$ cat config.mk
export PLATFORM = asap7
export DESIGN_NAME = alu_mdu
export DESIGN_NICKNAME = d
export VERILOG_FILES = /design/src/rtl/alu_mdu.sv
export SDC_FILE = /design/constraint.sdc
export NUM_CORES = 1
export LEC_CHECK = 0
export ABC_AREA = 0
export ABC_CLOCK_PERIOD_IN_PS = 997
export BUFFER_PORTS_ARGS = -buffer_cell BUFx3_ASAP7_75t_R
export CELL_PAD_IN_SITES_DETAIL_PLACEMENT = 1
export CELL_PAD_IN_SITES_GLOBAL_PLACEMENT = 1
export CORE_UTILIZATION = 53
export CORNER = TC
export DETAILED_ROUTE_END_ITERATION = 7
export PLACE_DENSITY_LB_ADDON = 0.25
export RECOVER_POWER = 50
export SYNTH_ARGS = -nofsm -noshare
export SYNTH_HDL_FRONTEND = slang
export SYNTH_SLANG_ARGS = --single-unit
$ cat constraint.sdc
# times in ps, capacitances in fF
create_clock -name clk -period 997 [get_ports clk]
set_input_delay 49.85 -clock clk [delete_from_list [all_inputs] [get_ports clk]]
set_output_delay 49.85 -clock clk [all_outputs]
set_load 2 [all_outputs]
$ cat src/rtl/alu_mdu.sv
// rtl/alu_mdu.sv - handshaked MIPS ALU with iterative unsigned multiply and divide
// Single-cycle ops register their result on acceptance; MUL/DIVU share one shift/add datapath.
module alu_mdu #(
    parameter int WIDTH = 32,
    parameter int CNT_W = $clog2(WIDTH + 1)
) (
    input  logic             clk,
    input  logic             reset,
    input  logic             in_valid,
    output logic             in_ready,
    input  logic [WIDTH-1:0] SrcA,
    input  logic [WIDTH-1:0] SrcB,
    input  logic [2:0]       ALUControl,
    output logic             out_valid,
    input  logic             out_ready,
    output logic [WIDTH-1:0] ALUResult,
    output logic [WIDTH-1:0] ResultHi,
    output logic             Zero,
    output logic             Overflow,
    output logic             DivByZero
);

    localparam logic [2:0] OP_AND  = 3'b000;
    localparam logic [2:0] OP_OR   = 3'b001;
    localparam logic [2:0] OP_ADD  = 3'b010;
    localparam logic [2:0] OP_MUL  = 3'b011;
    localparam logic [2:0] OP_NOR  = 3'b100;
    localparam logic [2:0] OP_DIVU = 3'b101;
    localparam logic [2:0] OP_SUB  = 3'b110;
    localparam logic [2:0] OP_SLT  = 3'b111;

    typedef enum logic [1:0] {S_IDLE, S_BUSY, S_DONE} state_t;

    state_t             state_q, state_d;
    logic [CNT_W-1:0]   cnt_q, cnt_d;
    logic               is_div_q, is_div_d;
    logic [WIDTH-1:0]   opb_q, opb_d;
    logic [WIDTH-1:0]   hi_q, hi_d;
    logic [WIDTH-1:0]   lo_q, lo_d;
    logic [WIDTH-1:0]   res_q, res_d;
    logic [WIDTH-1:0]   reshi_q, reshi_d;
    logic               zero_q, zero_d;
    logic               ovf_q, ovf_d;
    logic               dbz_q, dbz_d;

    logic [WIDTH-1:0]   add_res, sub_res, single_res;
    logic               single_ovf;
    logic [WIDTH:0]     add_a;
    logic [WIDTH+1:0]   add_b, sum;
    logic [WIDTH-1:0]   iter_hi, iter_lo;

    always_comb begin
        add_res    = SrcA + SrcB;
        sub_res    = SrcA - SrcB;
        single_res = '0;
        single_ovf = 1'b0;
        case (ALUControl)
            OP_ADD: begin
                single_res = add_res;
                single_ovf = (SrcA[WIDTH-1] == SrcB[WIDTH-1]) && (add_res[WIDTH-1] != SrcA[WIDTH-1]);
            end
            OP_SUB: begin
                single_res = sub_res;
                single_ovf = (SrcA[WIDTH-1] != SrcB[WIDTH-1]) && (sub_res[WIDTH-1] != SrcA[WIDTH-1]);
            end
            OP_AND:  single_res = SrcA & SrcB;
            OP_OR:   single_res = SrcA | SrcB;
            OP_NOR:  single_res = ~(SrcA | SrcB);
            OP_SLT:  single_res = {{(WIDTH-1){1'b0}}, $signed(SrcA) < $signed(SrcB)};
            default: single_res = '0;
        endcase
    end

    // MUL: {hi,lo} shifts right, adding the multiplicand into hi when lo[0] is set.
    // DIVU: {hi,lo} shifts left, trial-subtracting the divisor; sum[WIDTH+1] is the borrow.
    always_comb begin
        if (is_div_q) begin
            add_a = {hi_q, lo_q[WIDTH-1]};
            add_b = ~{2'b00, opb_q};
        end else begin
            add_a = {1'b0, hi_q};
            add_b = lo_q[0] ? {2'b00, opb_q} : '0;
        end
        sum = {1'b0, add_a} + add_b + {{(WIDTH+1){1'b0}}, is_div_q};
        if (is_div_q) begin
            iter_hi = sum[WIDTH+1] ? add_a[WIDTH-1:0] : sum[WIDTH-1:0];
            iter_lo = {lo_q[WIDTH-2:0], ~sum[WIDTH+1]};
        end else begin
            iter_hi = sum[WIDTH:1];
            iter_lo = {sum[0], lo_q[WIDTH-1:1]};
        end
    end

    always_comb begin
        state_d  = state_q;
        cnt_d    = cnt_q;
        is_div_d = is_div_q;
        opb_d    = opb_q;
        hi_d     = hi_q;
        lo_d     = lo_q;
        res_d    = res_q;
        reshi_d  = reshi_q;
        zero_d   = zero_q;
        ovf_d    = ovf_q;
        dbz_d    = dbz_q;
        case (state_q)
            S_IDLE: begin
                if (in_valid) begin
                    if (ALUControl == OP_MUL || ALUControl == OP_DIVU) begin
                        state_d  = S_BUSY;
                        cnt_d    = CNT_W'(WIDTH);
                        is_div_d = (ALUControl == OP_DIVU);
                        opb_d    = SrcB;
                        hi_d     = '0;
                        lo_d     = SrcA;
                    end else begin
                        state_d = S_DONE;
                        res_d   = single_res;
                        reshi_d = '0;
                        zero_d  = (single_res == '0);
                        ovf_d   = single_ovf;
                        dbz_d   = 1'b0;
                    end
                end
            end
            S_BUSY: begin
                cnt_d = cnt_q - 1'b1;
                hi_d  = iter_hi;
                lo_d  = iter_lo;
                if (cnt_q == CNT_W'(1)) begin
                    state_d = S_DONE;
                    res_d   = iter_lo;
                    reshi_d = iter_hi;
                    zero_d  = (iter_lo == '0);
                    ovf_d   = 1'b0;
                    dbz_d   = is_div_q && (opb_q == '0);
                end
            end
            S_DONE: begin
                if (out_ready) begin
                    state_d = S_IDLE;
                end
            end
            default: state_d = S_IDLE;
        endcase
    end

    always_ff @(posedge clk or posedge reset) begin
        if (reset) begin
            state_q  <= S_IDLE;
            cnt_q    <= '0;
            is_div_q <= 1'b0;
            opb_q    <= '0;
            hi_q     <= '0;
            lo_q     <= '0;
            res_q    <= '0;
            reshi_q  <= '0;
            zero_q   <= 1'b0;
            ovf_q    <= 1'b0;
            dbz_q    <= 1'b0;
        end else begin
            state_q  <= state_d;
            cnt_q    <= cnt_d;
            is_div_q <= is_div_d;
            opb_q    <= opb_d;
            hi_q     <= hi_d;
            lo_q     <= lo_d;
            res_q    <= res_d;
            reshi_q  <= reshi_d;
            zero_q   <= zero_d;
            ovf_q    <= ovf_d;
            dbz_q    <= dbz_d;
        end
    end

    assign in_ready  = (state_q == S_IDLE);
    assign out_valid = (state_q == S_DONE);
    assign ALUResult = res_q;
    assign ResultHi  = reshi_q;
    assign Zero      = zero_q;
    assign Overflow  = ovf_q;
    assign DivByZero = dbz_q;

endmodule

==> flow_summary.ini <==
[outcome]
status = finished with violations
violations = capacitance limit, slew limit

[placement]
port_buffers = 139
gp_congestion = 0.625
dpl.hpwl_um = 6400
dp_worst_setup_slack_ps = 324

[setup_path]
worstSetupStartpointType = flop
critPathMaxFanout = 90
path_class = reg -> reg
worstPathArrival_ps = 750
worst_setup_path_end_kind = flop
critPathRequiredTime_ps = 1055

[power_and_ir_drop]
powerDensity_nw_per_um2 = 6580
worst_ir_drop_vdd_uv = 2390
total_power_uw = 2020
power.leakage_uw = 0.232

[drt]
vias = 24100
vias_per_cell = 8.77
ant_nets = 0
drc_errors = 0
finalWirelength_um = 8580
drt_iter0_drc = 664
drtPass1Iterations = 6
routedWlPerCell_um = 3.12

[clock_network]
cts_buffers = 17
clkTransAtPathRegs_ps = 16
clockBufferDepth = 2
clockRootBuffer = BUFx8
htreeDepth = 4
worstSkewPairLatency_ps = 84
cts_tree = done
cts.sinks = 172

[grt]
first_global_vias = 22000
track_usage = 0.159
grt_pass1_wl_um = 12700
grt_max_degree = 108
overflow = 0

[yosys]
yosysSeqAreaShare = 0.228
synthTopCellsByArea = DFFASRHQNx1 23%, AO21x1 6.8%, OA21x2 6.1%
synth_top_cell_area_share = 0.228
synth_flop_cell = DFFASRHQNx1
async_flop_share = 1.00
synth_warnings = 1
synth_top_cell_by_area = DFFASRHQNx1
syn-instance-count = 2388
ys_ff_latch = 172
ys_types = 51
synth_area_um2 = 286
avgSynthCellArea_um2 = 0.120

[sta]
slew_violations = 66
whs_ps = 2.43
maxSlewHeadroom = -0.913
layout_setup_ws_ps = 305
fin_crit_sh = 0.694
clock_skew_ps = 7.67
hold_viol_final = 0
setup_viol = 0
rsz0062_at_grt = no
worst_pin_slew_ps = 612
tns_ps = 0
min_period_ps = 692
fmax_mhz = 1450

[floorplan]
die_area_um2 = 636
num_io_pins = 140
die_height_um = 25.2
die_width_um = 25.2
core_um2 = 532
placementRows = 85
initial_core_util = 0.537

[layout]
register_area_um2 = 65.2
syn_to_final_growth_pct = 7.33
nNetsFinal = 2641
final_common_cell = INVx1
multi_input_area_um2 = 195
most-common-layout-cells = 225 x INVx1, 221 x AO21x1, 182 x AND2x2
layout-drive-gt1-share = 0.397
fillers = 4030
n_antenna_cell = 0

[job]
drv_cap = 1

[min_path]
hp-class = in -> reg
-- path summary, 6_finish.rpt --
path / to / start / cells past startpoint / slack [ps]
max: ResultHi[2] / is_div_q / 13 / 305
min: opb_q[18] / SrcB[18] / 2 / 2
max reg2reg: ResultHi[2] / is_div_q / 13 / 305
min reg2reg: ALUResult[3] / ALUResult[3] / 1 / 58
max in group asynchronous: opb_q[22] / reset / 5 / 514
min in group asynchronous: ALUResult[29] / reset / 4 / 149
-- worst max-delay path, cell delays in order, from the launching register on --
cell and delay, ps:
DFFASRHQNx1 75, INVx4 85, BUFx3 81, AND2x2 37
AO21x1 26, AND4x1 47, NAND3x1 13, OA21x2 26
AO21x2 33, OA211x2 80, AND2x4 51, AO22x1 35
OR3x1 35, OAI21x1 9
-- per-layer routing --
metal,global-route usage,part of all wire,vias to the layer above,wire length (um)
M1,-,-,8535,-
M2,0.346,0.32,13600,2780
M3,0.356,0.53,1770,4580
M4,0.0230,0.11,227,932
M5,0.0417,0.033,0,284
M6,0,0,0,0
M7,0,0,-,0
-- cells by family after synthesis --
logic type               count (synthesis)  share of synthesized area
AO/OA/AOI/OAI                          788                      0.312
XOR/XNOR                               158                     0.0889
adder cells (fa/ha/maj)                 87                     0.0407
buffers and inverters                  421                     0.0879
flip-flops                             172                      0.228
other                                    1                   0.000153
AND/OR/NAND/NOR                        761                      0.242
-- flip-flops by register name, indices dropped and copies added (netlist names) --
signal / cells
Zero: 1
DivByZero: 1
state_q: 2
opb_q: 32
is_div_q: 1
cnt_q: 6
hi_q: 32
ResultHi: 32
Overflow: 1
lo_q: 32
ALUResult: 32
-- repair_timing --
action / in CTS / in global routing
resized for setup: 0 / 0
setup buffers: 0 / 0
endpoints found under the hold margin: 41 / 7
hold buffers: 22 / 2
-- report_power, final --
part | internal, uW | switching (uW) | total [uW] | leakage (uW)
logic | 654 | 665 | 1320 | 0.191
clock network | 132 | 107 | 239 | 0.0112
registers | 327 | 135 | 462 | 0.0291
-- cell type report --
cell class	count	area share
Clock buffer	19	0.0185
Multi-Input combinational cell	1794	0.637
Timing Repair Buffer	183	0.0488
Clock inverter	13	0.00975
Tap cell	170	0.0162
Inverter	227	0.0326
Tie cell	172	0.0245
Sequential cell	172	0.213
-- metrics by stage --
step	util	instances	cell area, um2
final	0.577	2750	307
after global routing	0.577	2750	307
after CTS	0.578	2748	307
after detailed placement	0.559	2694	297
after global placement	0.559	2694	297
after floorplan	-	2559	293
-- synth_stat cells, types with 2 or more instances --
| master | n |
|---|---|
| AND2x2 | 182 |
| AND3x1 | 74 |
| AND4x1 | 40 |
| AND5x1 | 11 |
| AO211x2 | 7 |
| AO21x1 | 221 |
| AO21x2 | 6 |
| AO221x1 | 41 |
| AO222x2 | 6 |
| AO22x1 | 29 |
| AO22x2 | 3 |
| AO31x2 | 5 |
| AO32x1 | 38 |
| AOI211x1 | 11 |
| AOI21x1 | 70 |
| AOI221x1 | 5 |
| AOI22x1 | 6 |
| BUFx12f | 2 |
| BUFx2 | 169 |
| BUFx3 | 17 |
| BUFx4f | 2 |
| BUFx6f | 4 |
| DFFASRHQNx1 | 172 |
| FAx1 | 3 |
| INVx1 | 225 |
| MAJx2 | 84 |
| NAND2x1 | 154 |
| NAND3x1 | 13 |
| NOR2x1 | 98 |
| NOR3x1 | 4 |
| OA211x2 | 102 |
| OA21x2 | 170 |
| OA221x2 | 2 |
| OA222x2 | 3 |
| OA22x2 | 8 |
| OA31x2 | 4 |
| OAI21x1 | 35 |
| OAI22x1 | 14 |
| OR2x2 | 69 |
| OR3x1 | 92 |
| OR4x1 | 22 |
| XNOR2x1 | 4 |
| XNOR2x2 | 101 |
| XOR2x2 | 53 |
Power figures use the tool's default switching activity.
